--- src/rtl/wr_stream_serializer.sv ---
// Write-side feeder for the dual-clock FIFO: serializes multi-lane words into
// single-lane FIFO writes under the FIFO full flag and reports per-frame lengths.
module wr_stream_serializer #(
  parameter int WIDTH = 8,
  parameter int RATIO = 4,
  parameter int CNTW  = $clog2(RATIO) + 1,
  parameter int LENW  = 16
) (
  input  logic                   wclk,
  input  logic                   reset_n,
  input  logic                   in_valid,
  output logic                   in_ready,
  input  logic [WIDTH*RATIO-1:0] in_data,
  input  logic [CNTW-1:0]        in_cnt,
  input  logic                   in_last,
  output logic                   fifo_wen,
  output logic [WIDTH-1:0]       fifo_data,
  input  logic                   fifo_full,
  output logic                   frame_done,
  output logic [LENW-1:0]        frame_len,
  output logic                   frame_ovf
);

  localparam int IDXW = $clog2(RATIO);

  typedef enum logic {IDLE, SEND} state_t;

  state_t                 state_q, state_d;
  logic [WIDTH*RATIO-1:0] hold_data_q, hold_data_d;
  logic [CNTW-1:0]        hold_cnt_q, hold_cnt_d;
  logic                   hold_last_q, hold_last_d;
  logic [IDXW-1:0]        idx_q, idx_d;
  logic [LENW-1:0]        len_cnt_q, len_cnt_d;
  logic                   sat_q, sat_d;
  logic                   frame_done_q, frame_done_d;
  logic [LENW-1:0]        frame_len_q, frame_len_d;
  logic                   frame_ovf_q, frame_ovf_d;

  logic                   last_lane;
  logic                   wr_en;
  logic                   accept;
  logic                   len_at_max;
  logic [LENW-1:0]        len_inc;

  // Out-of-range lane counts (0 or above RATIO) mean a full word.
  function automatic logic [CNTW-1:0] sanitize_cnt(input logic [CNTW-1:0] c);
    if (c == '0 || int'(c) > RATIO) return CNTW'(RATIO);
    return c;
  endfunction

  assign last_lane  = (CNTW'(idx_q) == hold_cnt_q - CNTW'(1));
  assign wr_en      = (state_q == SEND) && !fifo_full;
  assign in_ready   = (state_q == IDLE) || (wr_en && last_lane);
  assign accept     = in_valid && in_ready;
  assign fifo_wen   = wr_en;
  assign fifo_data  = (state_q == SEND) ? hold_data_q[idx_q*WIDTH +: WIDTH] : '0;
  assign len_at_max = &len_cnt_q;
  assign len_inc    = len_at_max ? len_cnt_q : len_cnt_q + LENW'(1);

  assign frame_done = frame_done_q;
  assign frame_len  = frame_len_q;
  assign frame_ovf  = frame_ovf_q;

  always_comb begin
    state_d      = state_q;
    hold_data_d  = hold_data_q;
    hold_cnt_d   = hold_cnt_q;
    hold_last_d  = hold_last_q;
    idx_d        = idx_q;
    len_cnt_d    = len_cnt_q;
    sat_d        = sat_q;
    frame_done_d = 1'b0;
    frame_len_d  = frame_len_q;
    frame_ovf_d  = frame_ovf_q;

    if (wr_en) begin
      len_cnt_d = len_inc;
      sat_d     = sat_q | len_at_max;
      if (last_lane) begin
        state_d = IDLE;
        idx_d   = '0;
        // Closing a frame publishes the count and restarts it from zero.
        if (hold_last_q) begin
          frame_done_d = 1'b1;
          frame_len_d  = len_inc;
          frame_ovf_d  = sat_q | len_at_max;
          len_cnt_d    = '0;
          sat_d        = 1'b0;
        end
      end else begin
        idx_d = idx_q + IDXW'(1);
      end
    end

    if (accept) begin
      state_d     = SEND;
      hold_data_d = in_data;
      hold_cnt_d  = sanitize_cnt(in_cnt);
      hold_last_d = in_last;
      idx_d       = '0;
    end
  end

  always_ff @(posedge wclk or negedge reset_n) begin
    if (!reset_n) begin
      state_q      <= IDLE;
      hold_data_q  <= '0;
      hold_cnt_q   <= '0;
      hold_last_q  <= 1'b0;
      idx_q        <= '0;
      len_cnt_q    <= '0;
      sat_q        <= 1'b0;
      frame_done_q <= 1'b0;
      frame_len_q  <= '0;
      frame_ovf_q  <= 1'b0;
    end else begin
      state_q      <= state_d;
      hold_data_q  <= hold_data_d;
      hold_cnt_q   <= hold_cnt_d;
      hold_last_q  <= hold_last_d;
      idx_q        <= idx_d;
      len_cnt_q    <= len_cnt_d;
      sat_q        <= sat_d;
      frame_done_q <= frame_done_d;
      frame_len_q  <= frame_len_d;
      frame_ovf_q  <= frame_ovf_d;
    end
  end

endmodule
--- config.mk ---
export PLATFORM = ihp-sg13g2
export DESIGN_NAME = wr_stream_serializer
export DESIGN_NICKNAME = d
export VERILOG_FILES = /design/src/rtl/wr_stream_serializer.sv
export SDC_FILE = /design/constraint.sdc
export NUM_CORES = 1
export LEC_CHECK = 0
export BUFFER_PORTS_ARGS = -buffer_cell sg13g2_buf_2
export CAP_MARGIN = 20
export CELL_PAD_IN_SITES_DETAIL_PLACEMENT = 1
export CELL_PAD_IN_SITES_GLOBAL_PLACEMENT = 1
export CORE_MARGIN = 18
export CORE_UTILIZATION = 43
export CTS_BUF_LIST = sg13g2_buf_4 sg13g2_buf_8
export CTS_CLUSTER_DIAMETER = 150
export CTS_CLUSTER_SIZE = 5
export DETAILED_ROUTE_END_ITERATION = 7
export GPL_TIMING_DRIVEN = 1
export HOLD_SLACK_MARGIN = 0.15
export PLACE_DENSITY_LB_ADDON = 0.1
export RECOVER_POWER = 100
export SETUP_SLACK_MARGIN = 0.05
export SLEW_MARGIN = 20
export SYNTH_ARGS = -nofsm -noshare
export SYNTH_HDL_FRONTEND = slang
export SYNTH_SLANG_ARGS = --single-unit
--- constraint.sdc ---
create_clock -name wclk -period 1.16 [get_ports wclk]
set_input_delay 0 -clock wclk [delete_from_list [all_inputs] [get_ports wclk]]
set_output_delay 0 -clock wclk [all_outputs]
set_load 0.05 [all_outputs]
Word-level counts from Yosys, hierarchy flattened
Cells that the tools add are included.
{"block": "word_totals", "ff_bits": 74, "output_inout_bits": 28}
{"block": "op_classes", "n_addsub": 3, "n_lt_le_gt_ge": 1, "eq_ne": 1, "n_shift": 1, "muxes": 19, "bitwise_logic": 2, "n_reduce_logical": 12}
{"cell": "2-to-1 mux 16 bit", "count": 3}
{"cell": "indexed part select 32 x 6 -> 8 bit", "count": 1}
{"cell": "adder 16 x 1 -> 16 bit (second input constant)", "count": 1}
{"cell": "AND reduction 16 bit", "count": 1}
{"cell": "2-to-1 mux 1 bit", "count": 10}
{"cell": "2-to-1 mux 8 bit", "count": 1}
{"cell": "2-to-1 mux 2 bit", "count": 3}
{"cell": "2-to-1 mux 3 bit", "count": 2}
{"cell": "nonzero test 2 bit", "count": 2}
{"cell": "equality test 2 x 3 -> 1 bit", "count": 1}
{"cell": "greater-than comparator 3 bit (second input constant)", "count": 1}
{"cell": "logical AND 1 bit", "count": 3}
{"cell": "logical NOT 3 bit", "count": 1}
{"cell": "AND reduction 3 bit", "count": 1}
{"cell": "subtractor 3 x 1 -> 3 bit (second input constant)", "count": 1}
{"cell": "adder 2 x 1 -> 2 bit (second input constant)", "count": 1}
{"cell": "logical OR 1 bit", "count": 2}
{"cell": "AND reduction 2 bit", "count": 1}
{"cell": "logical NOT 1 bit", "count": 1}
{"cell": "inverter 1 bit", "count": 1}
{"cell": "bitwise OR 1 bit", "count": 1}

Longest topological paths before layout
Gate-level depths: netlist (run 1).
{"block": "logic_depth", "ltp_word": 7, "depth_mapped": 7}

Worst setup path after synthesis (run 1)
Ideal clock, no wire load.
{"block": "synth_timing", "kind": "register to register", "startpoint": "register idx_q[0]", "endpoint": "register state_q", "setup_time_ps": 140, "arrival_ps": 1142, "path_slack_ps": -122, "stages_incl_launch_ff": 6, "n_path_buf": 0, "path_cell_list": "dfrbpq_1 nor2b_2 a22oi_1 mux2_1 o21ai_1 nand2b_1"}
{"block": "synth_via", "elab_chain_cells": 6}
{"item": "start, declared", "line_no": "32", "text": "logic [IDXW-1:0] idx_q, idx_d;"}
{"item": "start signal, assigned", "line_no": "121", "text": "idx_q <= idx_d;"}
{"item": "equality test 2 x 3 -> 1 bit (*)", "line_no": "51", "text": "assign last_lane = (CNTW'(idx_q) == hold_cnt_q - CNTW'(1));"}
{"item": "logical AND 1 bit (*)", "line_no": "53", "text": "assign in_ready = (state_q == IDLE) || (wr_en && last_lane);"}
{"item": "logical OR 1 bit (*)", "line_no": "53"}
{"item": "named net in_ready", "line_no": "12", "text": "output logic in_ready,"}
{"item": "logical AND 1 bit (*)", "line_no": "54", "text": "assign accept = in_valid && in_ready;"}
{"item": "nonzero test 2 bit (no source line)"}
{"item": "AND reduction 2 bit (no source line)"}
{"item": "end signal, assigned", "line_no": "117", "text": "state_q <= state_d;"}
{"item": "end, declared", "line_no": "28", "text": "state_t state_q, state_d;"}
The timed path passes the listed nets; every way through them passes the cells marked *.
A chain may end at the register's enable or synchronous reset.

Final worst setup path (run 1)
{"block": "layout_timing", "startpoint": "register idx_q[0]", "endpoint": "register frame_len_q[6] (netlist: frame_len[6])"}
{"block": "layout_via", "elab_chain_cells": 2}
{"item": "equality test 2 x 3 -> 1 bit", "line_no": "51"}
{"item": "AND reduction 3 bit (no source line)"}
{"item": "end signal, assigned", "line_no": "125", "text": "frame_len_q <= frame_len_d;"}
{"item": "end, declared", "line_no": "36", "text": "logic [LENW-1:0] frame_len_q, frame_len_d;"}
No other way between the ends.

==> qor.yml, run 1 <==
setup_path:
  ff2ff_path_depth: 9
  crit_start: "idx_q[0]$_DFFE_PN0P_"
  crit_fanout: 7
  critPathCaptureType: "flip-flop"
  r2r_start: "idx_q[0]$_DFFE_PN0P_"
  reg2reg_to: "frame_len[6]$_DFFE_PN0P_"
  crit_path_start_kind: "flip-flop"
  required_ns: 1.37
  ff2ff_setup_slack_ns: -0.16
  critical_path_class: "reg2reg"
  arrival_ns: 1.54
global_routing:
  grt_busiest_layer: "Metal2"
  metal2_usage_pct: 21.9
  grt_overflow: 0
  metal4_usage_pct: 0.213
  grt_max_degree: 17
  grt_pass1_wl_um: 23200
  grtUsageTotal_pct: 7.96
  grt_pass1_vias: 3393
  metal3_usage_pct: 11.1
  grt_antenna_before_repair: 0
worst_hold_path:
  hold_path_class: "in2reg"
  hold_path_depth: 6
  hold_end: "len_cnt_q[15]$_DFFE_PN0P_"
  worst_hold_startpoint: "fifo_full"
timing:
  clock_skew_ns: 0.00417
  drv_fanout: 1
  setup_viol: 79
  finalSetupTns_ns: -8.44
  layout_min_cycle_time_ns: 1.32
  rsz0062_at_grt: "true"
  worst_slew_pin_slew_ns: 0.236
  fmax_mhz: 756
  finalHoldViolCount: 0
  report.final.slew_viol_count: 0
  setup_ws_ns: -0.163
  max_slew_margin_pct: 90.6
  finalCritPeriodShare_pct: 114
logic_synthesis:
  syn_avg_cell_area_sq_um: 21.3
  syn_inst: 310
  synth_nets: 350
  netlist_area_sq_um: 6600
  synth-seq-cells: 74
  synth.distinct_cells: 27
  yosysSeqAreaShare_pct: 55.0
  yosysWarnings: 1
route:
  drc_errors: 0
  drt-wirelength-per-cell_um: 27.9
  drt-initial-drc-count: 139
  first_pass_iters: 6
  detailroute.via_count: 3046
  ant_nets: 0
  vias_per_cell: 5.71
  route.final.wire_length_um: 14900
power:
  p_leak_nw: 368
  ir_drop_uv: 33900
  power_density_nw_per_um2: 1270
placement:
  dpl_cell_area_sq_um: 7730
  port_buffers: 67
  dp_cells: 442
  hpwlAfterDp_um: 9750
  routabilityCongestion: 0.505
  post-place-ws_ns: -0.0992
final_layout:
  postLayoutCellArea_sq_um: 9770
  area_growth_pct: 48.1
  insertedDiodeCount: 0
  final_cells: 533
  drive_gt1_share_pct: 24.8
  nets: 560
  fillers: 863
floorplan:
  die_w_um: 160
  io_pins: 68
  start_util_pct: 44.2
  die_area_sq_um: 25600
  die_y_um: 160
  rows: 32
  fp.coreArea_sq_um: 14900
  well_tap_count: 0
clocking:
  clk_latency_ns: 0.33
  cts_root_buf: "buf_4"
  path_clk_slew_ns: 0.04
  htreeDepth: 4
  cts_made_buffers: 17
  cts_buffer_depth: 2
  cts_tree: "done"
  cts.sinks: 74
outcome:
  outcome: "finished, violations left"
  violations: "fanout limit, setup timing"
job:
  cap_violations: 0
per-stage QoR:
| step | util, % | power, mW | hold WS (ns) |
|---|---|---|---|
| floorplan | - | 8.36 | 0.0968 |
| global placement | 51.8 | 9.39 | 0.186 |
| detailed placement | 51.8 | 9.48 | 0.190 |
| CTS | 64.6 | 12.3 | 0.155 |
| global route | 65.4 | 13.0 | 0.189 |
| finish | 65.4 | 12.4 | 0.167 |
sequential cells by signal, summed over array words and instances, names as in the netlist:
register     flops
idx_q            2
len_cnt_q       16
frame_len       16
frame_ovf        1
frame_done       1
state_q          1
sat_q            1
hold_last_q      1
hold_data_q     32
hold_cnt_q       3
cells in the mapped netlist:
cell,number,share of area (%)
or3_1,1,0.19
nand3_1,13,1.8
nand4_1,6,0.99
mux4_1,8,4.6
mux2_1,54,15
and2_1,15,2.1
nor2b_1,7,0.96
xnor2_1,3,0.66
nor2b_2,1,0.19
a22oi_1,3,0.49
inv_1,18,1.5
a21oi_1,8,1.1
buf_2,2,0.28
buf_4,5,1.1
nand2b_1,6,0.83
nand2_1,16,1.8
buf_8,6,2.1
buf_1,6,0.66
o21ai_1,20,2.8
nor3_2,2,0.50
a21o_1,1,0.19
and4_1,1,0.22
dfrbpq_1,74,55
and3_1,3,0.58
nor2_1,14,1.5
nor3_1,8,1.1
a221oi_1,9,2.0
critical path, stage by stage (launching register included):
cell,delay (ns)
dfrbpq_2,0.20
nor2b_2,0.12
buf_2,0.10
buf_1,0.08
nand3_1,0.10
o21ai_1,0.09
and3_1,0.16
buf_8,0.11
buf_16,0.09
mux2_1,0.15
cells in the final DEF, fill, tap and decap left out, types with 9 or more instances in the layout:
cell type,n
nor2_1,14
buf_16,13
nand2_1,15
mux2_1,54
o21ai_1,20
buf_8,36
inv_1,33
buf_2,48
dlygate4sd3_1,45
a221oi_1,9
dfrbpq_1,67
nand3_1,13
buf_1,78
where the power goes:
group / total [mW] / switching (mW) / internal, mW
sequential: 5.46 / 0.416 / 5.04
combinational: 5.16 / 2.36 / 2.80
clock: 1.83 / 0.747 / 1.08
cells by family after synthesis:
logic type,after synthesis,synth area share [%]
AND/OR/NAND/NOR,93,12.7
flip-flops,74,55.0
multiplexers,62,19.5
AO/OA/AOI/OAI,41,6.52
buffers and inverters,37,5.67
XOR/XNOR,3,0.660
layer usage:
layer | wire [um] | part of all wire (%) | up-vias
Metal5 | 0 | 0 | -
Metal4 | 190 | 1.3 | 0
Metal3 | 5700 | 38 | 24
Metal2 | 8980 | 60 | 1414
Metal1 | - | - | 1608
what timing repair did:
| item | in CTS | in global routing |
|---|---|---|
| setup endpoints to repair | 76 | 83 |
| setup buffers | 12 | 8 |
| pin swaps | 12 | 12 |
| resized for setup | 75 | 17 |
| hold buffers | 45 | 0 |
| hold endpoints to repair | 57 | 0 |
worst max path at each step:
stage / end / slack (ns) / cells past startpoint
2_1_floorplan: state_q$_DFFE_PN0P_ / -0.12 / 5
3_3_place_gp: hold_last_q$_DFFE_PN0P_ / -0.05 / 7
3_5_place_dp: hold_data_q[9]$_DFFE_PN0P_ / -0.1 / 7
4_1_cts: in_ready / -0.14 / 7
5_1_grt: in_ready / -0.30 / 7
6_report: frame_len[6]$_DFFE_PN0P_ / -0.16 / 9
area by class of cell:
type / count / area (sq um) / share of cell area, %
flip-flops and latches: 74 / 3640 / 37.3
multi-input cells: 199 / 2670 / 27.4
clock inverters: 15 / 81.6 / 0.836
inverters: 18 / 98.0 / 1.00
clock buffers: 17 / 392 / 4.01
repair buffers: 210 / 2880 / 29.5
(Power assumes the default switching activity.)
==> inputs of run 2 (changes only) <==
--- a/config.mk
+++ b/config.mk
@@ -5,16 +5,16 @@
 export SDC_FILE = /design/constraint.sdc
 export NUM_CORES = 1
 export LEC_CHECK = 0
-export BUFFER_PORTS_ARGS = -buffer_cell sg13g2_buf_2
 export CAP_MARGIN = 20
 export CELL_PAD_IN_SITES_DETAIL_PLACEMENT = 1
 export CELL_PAD_IN_SITES_GLOBAL_PLACEMENT = 1
 export CORE_MARGIN = 18
-export CORE_UTILIZATION = 43
+export CORE_UTILIZATION = 47
 export CTS_BUF_LIST = sg13g2_buf_4 sg13g2_buf_8
 export CTS_CLUSTER_DIAMETER = 150
 export CTS_CLUSTER_SIZE = 5
 export DETAILED_ROUTE_END_ITERATION = 7
+export DONT_BUFFER_PORTS = 1
 export GPL_TIMING_DRIVEN = 1
 export HOLD_SLACK_MARGIN = 0.15
 export PLACE_DENSITY_LB_ADDON = 0.1
==> qor.yml, run 2 (synthesized netlist as in run 1, its figures left out) <==
outcome:
  outcome: "finished, violations left"
  violations: "hold timing, fanout limit, setup timing"
power:
  power_density_nw_per_um2: 1370
  p_leak_nw: 340
  ir_drop_uv: 11600
  finalPower_mw: 12.4
placement:
  dp_cells: 369
  routabilityCongestion: 0.547
  dpl_cell_area_sq_um: 7130
  post-place-ws_ns: -0.196
  hpwlAfterDp_um: 8940
  port_buffers: 0
timing:
  fmax_mhz: 653
  report.final.slew_viol_count: 0
  clock_skew_ns: 0.00665
  max_slew_margin_pct: 90.1
  finalSetupTns_ns: -21.99
  timing.hold.ws_ns: -0.230
  setup_viol: 82
  layout_min_cycle_time_ns: 1.53
  worst_slew_pin_slew_ns: 0.248
  finalCritPeriodShare_pct: 132
  finalHoldViolCount: 74
  setup_ws_ns: -0.372
  drv_fanout: 1
  rsz0062_at_grt: "true"
final_layout:
  area_growth_pct: 37.7
  drive_gt1_share_pct: 14.9
  largest_reg_flops: 32
  final_cells: 476
  final_common_cell: "dfrbpq_1"
  insertedDiodeCount: 0
  nets: 503
  largest_register: "hold_data_q"
  finish.utilization_pct: 65.6
  postLayoutCellArea_sq_um: 9080
  final_cell_mix: "dfrbpq_1 (68), dlygate4sd3_1 (60), mux2_1 (54), buf_1 (54), buf_8 (38)"
clocking:
  cts_buffer_depth: 2
  htreeDepth: 4
  cts_tree: "done"
  cts_made_buffers: 17
  path_clk_slew_ns: 0.04
  clk_latency_ns: 0.33
  cts.sinks: 74
  cts_root_buf: "buf_4"
setup_path:
  arrival_ns: 1.74
  crit_fanout: 8
  ff2ff_path_depth: 8
  critPathCaptureType: "flip-flop"
  required_ns: 1.37
  crit_path_start_kind: "flip-flop"
  critical_path_class: "reg2reg"
worst_hold_path:
  hold_path_class: "in2async"
floorplan:
  start_util_pct: 47.7
  io_pins: 68
  fp.coreArea_sq_um: 13800
  die_y_um: 154
  die_w_um: 154
  rows: 31
  die_area_sq_um: 23900
  well_tap_count: 0
route:
  first_pass_iters: 4
  drt-wirelength-per-cell_um: 35.0
  vias_per_cell: 6.41
  ant_nets: 0
  route.final.wire_length_um: 16700
  drc_errors: 0
  drt-initial-drc-count: 204
  detailroute.via_count: 3050
global_routing:
  grt_antenna_before_repair: 0
  grt_overflow: 0
  grt_pass1_wl_um: 24500
  grt_max_degree: 75
  metal3_usage_pct: 12.9
  metal2_usage_pct: 25.9
  grtUsageTotal_pct: 9.39
  metal4_usage_pct: 0.386
  grt_busiest_layer: "Metal2"
  grt_pass1_vias: 3281
job:
  cap_violations: 0
[run 2: changes by cell type in the layout (fill, tap and decap cells not counted), moves of 3 or more]
cell           before  now
and2_1              8   11
and2_2              7    4
buf_1              78   54
buf_16             13    6
buf_2              48   10
buf_4               7    2
dlygate4sd3_1      45   60
nor3_1              3    8
nor3_2              7    2
[run 2: worst paths after layout]
kind | start | endpoint | slack, ns
setup / recovery | hold_cnt_q[1]$_DFFE_PN0P_ | hold_data_q[13]$_DFFE_PN0P_ | -0.37
hold / removal | reset_n | hold_data_q[30]$_DFFE_PN0P_ | -0.23
setup reg to reg | hold_cnt_q[1]$_DFFE_PN0P_ | hold_data_q[13]$_DFFE_PN0P_ | -0.37
hold reg to reg | hold_last_q$_DFFE_PN0P_ | hold_last_q$_DFFE_PN0P_ | 0.32
max in group asynchronous | reset_n | len_cnt_q[0]$_DFFE_PN0P_ | 1.33
min in group wclk | in_data[2] | hold_data_q[2]$_DFFE_PN0P_ | 0.17
[run 2: metal layers]
| metal | routed length, um | vias to the layer above |
|---|---|---|
| Metal1 | - | 1493 |
| Metal2 | 9680 | 1480 |
| Metal3 | 6290 | 77 |
| Metal4 | 695 | 0 |
| Metal5 | 0 | - |
[run 2: timing repair]
action	CTS	global route
setup buffers	13	5
endpoints found under the hold margin	127	88
hold buffers	56	4
pin swaps	11	7
gates resized for setup	29	24
endpoints found under the setup margin	78	84
[run 2: layout make-up]
class	count	area, sq um
repair buffers	153	2270
flip-flops and latches	74	3640
clock inverters	15	81.6
fillers	773	4750
multi-input cells	199	2610
clock buffers	17	392
inverters	18	98.0
[run 2: critical path, stage by stage, from the launching register on]
cell	delay, ns
dfrbpq_1	0.23
nor2b_1	0.14
a22oi_1	0.13
mux2_1	0.20
buf_1	0.10
o21ai_1	0.18
buf_8	0.17
buf_16	0.09
mux2_1	0.17
[run 2: power by group]
part	total (mW)	switching (mW)	internal, mW
Combinational	4.60	2.02	2.58
Sequential	5.95	0.910	5.04
Clock	1.86	0.780	1.08
==> inputs of run 3 (changes only) <==
--- a/config.mk
+++ b/config.mk
@@ -5,7 +5,6 @@
 export SDC_FILE = /design/constraint.sdc
 export NUM_CORES = 1
 export LEC_CHECK = 0
-export CAP_MARGIN = 20
 export CELL_PAD_IN_SITES_DETAIL_PLACEMENT = 1
 export CELL_PAD_IN_SITES_GLOBAL_PLACEMENT = 1
 export CORE_MARGIN = 18
@@ -17,6 +16,7 @@
 export DONT_BUFFER_PORTS = 1
 export GPL_TIMING_DRIVEN = 1
 export HOLD_SLACK_MARGIN = 0.15
+export MAX_ROUTING_LAYER = Metal4
 export PLACE_DENSITY_LB_ADDON = 0.1
 export RECOVER_POWER = 100
 export SETUP_SLACK_MARGIN = 0.05
==> qor.yml, run 3 (synthesized netlist as in run 1, its figures left out) <==
final_layout:
  area_growth_pct: 37.8
  final_common_cell: "dfrbpq_1"
  largest_register: "hold_data_q"
  largest_reg_flops: 32
  insertedDiodeCount: 0
  drive_gt1_share_pct: 14.9
  final_cells: 477
  nets: 504
  final_cell_mix: "dfrbpq_1 (68), dlygate4sd3_1 (60), buf_1 (55)"
  postLayoutCellArea_sq_um: 9090
  finish.utilization_pct: 65.7
global_routing:
  grt_pass1_wl_um: 24600
  grt_overflow: 0
  grtUsageTotal_pct: 13.1
  grt_max_degree: 75
  grt_antenna_before_repair: 0
  grt_pass1_vias: 3296
setup_path:
  crit_fanout: 8
  arrival_ns: 1.74
  required_ns: 1.37
  critical_path_class: "reg2reg"
  crit_family: "multiplexers"
  crit_buf_inv: 3
  critPathSlowestCell: "dfrbpq_1"
  crit_path_start_kind: "flip-flop"
  critPathCaptureType: "flip-flop"
  crit_top_cell: "mux2_1"
  slowest_delay_ns: 0.23
  cp_cell_sequence: "nor2b_1 > a22oi_1 > mux2_1 > buf_1 > o21ai_1 > buf_8 > buf_16 > mux2_1"
placement:
  port_buffers: 0
  dpl_cell_area_sq_um: 7130
  hpwlAfterDp_um: 8940
  routabilityCongestion: 0.684
  post-place-ws_ns: -0.196
  dp_cells: 369
worst_hold_path:
  hold_path_class: "in2async"
route:
  wl_metal4_um: 509
  drt-initial-drc-count: 234
  route.final.wire_length_um: 16700
  detailroute.via_count: 3086
  ant_nets: 0
  vias_per_cell: 6.47
  drt-wirelength-per-cell_um: 35.1
  first_pass_iters: 4
  dr_wl_metal3_um: 6330
  drc_errors: 0
  wl_metal2_um: 9890
timing:
  timing.hold.ws_ns: -0.231
  clock_skew_ns: 0.00682
  rsz0062_at_grt: "true"
  setup_ws_ns: -0.373
  setup_viol: 82
  drv_fanout: 1
  layout_min_cycle_time_ns: 1.53
  report.final.slew_viol_count: 0
  finalSetupTns_ns: -20.96
  worst_slew_pin_slew_ns: 0.249
  max_slew_margin_pct: 90.1
  finalCritPeriodShare_pct: 132
  fmax_mhz: 652
  finalHoldViolCount: 74
power:
  switching_power_mw: 3.73
  internal_power_mw: 8.70
  p_clk_share_pct: 15.0
  switching_share_pct: 30.0
  seq_power_share_pct: 47.9
  power_density_nw_per_um2: 1370
  power.share.combinational_pct: 37.1
  ir_drop_uv: 11600
  p_leak_nw: 339
  finalPower_mw: 12.4
floorplan:
  die_area_sq_um: 23900
  io_pins: 68
  rows: 31
  well_tap_count: 0
  die_y_um: 154
  die_w_um: 154
  start_util_pct: 47.7
  fp.coreArea_sq_um: 13800
clocking:
  cts_root_buf: "buf_4"
  htreeDepth: 4
  clk_latency_ns: 0.33
  path_clk_slew_ns: 0.04
  cts_buffer_depth: 2
  cts.sinks: 74
  cts_made_buffers: 17
  cts_tree: "done"
outcome:
  outcome: "finished, violations left"
  violations: "hold timing, fanout limit, setup timing"
job:
  cap_violations: 0
run 3: layout make-up:
cell class,instances,area [sq um]
fillers,774,4750
repair buffers,154,2280
inverters,18,98.0
multi-input cells,199,2610
clock buffers,17,392
clock inverters,15,81.6
flip-flops and latches,74,3640
run 3: worst register-to-register path: stages, from the launching register on:
cell      delay [ns]
dfrbpq_1        0.23
nor2b_1         0.14
a22oi_1         0.13
mux2_1          0.20
buf_1           0.10
o21ai_1         0.18
buf_8           0.17
buf_16          0.10
mux2_1          0.17
run 3: worst paths after layout:
path	startpoint	endpoint	slack (ns)	cells past startpoint
worst min-delay path	reset_n	hold_data_q[30]$_DFFE_PN0P_	-0.23	0
worst max register to register	hold_cnt_q[1]$_DFFE_PN0P_	hold_data_q[13]$_DFFE_PN0P_	-0.37	8
max in group asynchronous	reset_n	len_cnt_q[9]$_DFFE_PN0P_	1.35	0
min in group wclk	in_data[2]	hold_data_q[2]$_DFFE_PN0P_	0.16	2
worst min register to register	hold_last_q$_DFFE_PN0P_	hold_last_q$_DFFE_PN0P_	0.32	1
worst max-delay path	hold_cnt_q[1]$_DFFE_PN0P_	hold_data_q[13]$_DFFE_PN0P_	-0.37	8
run 3: per-layer routing:
metal / part of all wire (%) / up-vias / global-route usage [%]
Metal5: 0 / - / -
Metal4: 3.0 / 0 / 0.386
Metal3: 38 / 83 / 12.9
Metal2: 59 / 1511 / 26.0
Metal1: - / 1492 / -
run 3: power by group through the flow:
stage          registers [mW]  clock network (mW)  logic, mW
6_report                 5.95                1.87       4.61
5_1_grt                  6.05                2.00       4.91
4_1_cts                  5.89                1.87       4.13
3_5_place_dp             5.91                   0       3.72
3_3_place_gp             5.87                   0       3.64
2_1_floorplan            5.76                   0       2.61
run 3: what timing repair did:
item | in CTS | in global routing
resized for setup | 29 | 24
endpoints found under the setup margin | 78 | 84
setup buffers | 13 | 6
hold buffers | 56 | 4
pin swaps | 11 | 7
hold endpoints to repair | 127 | 88
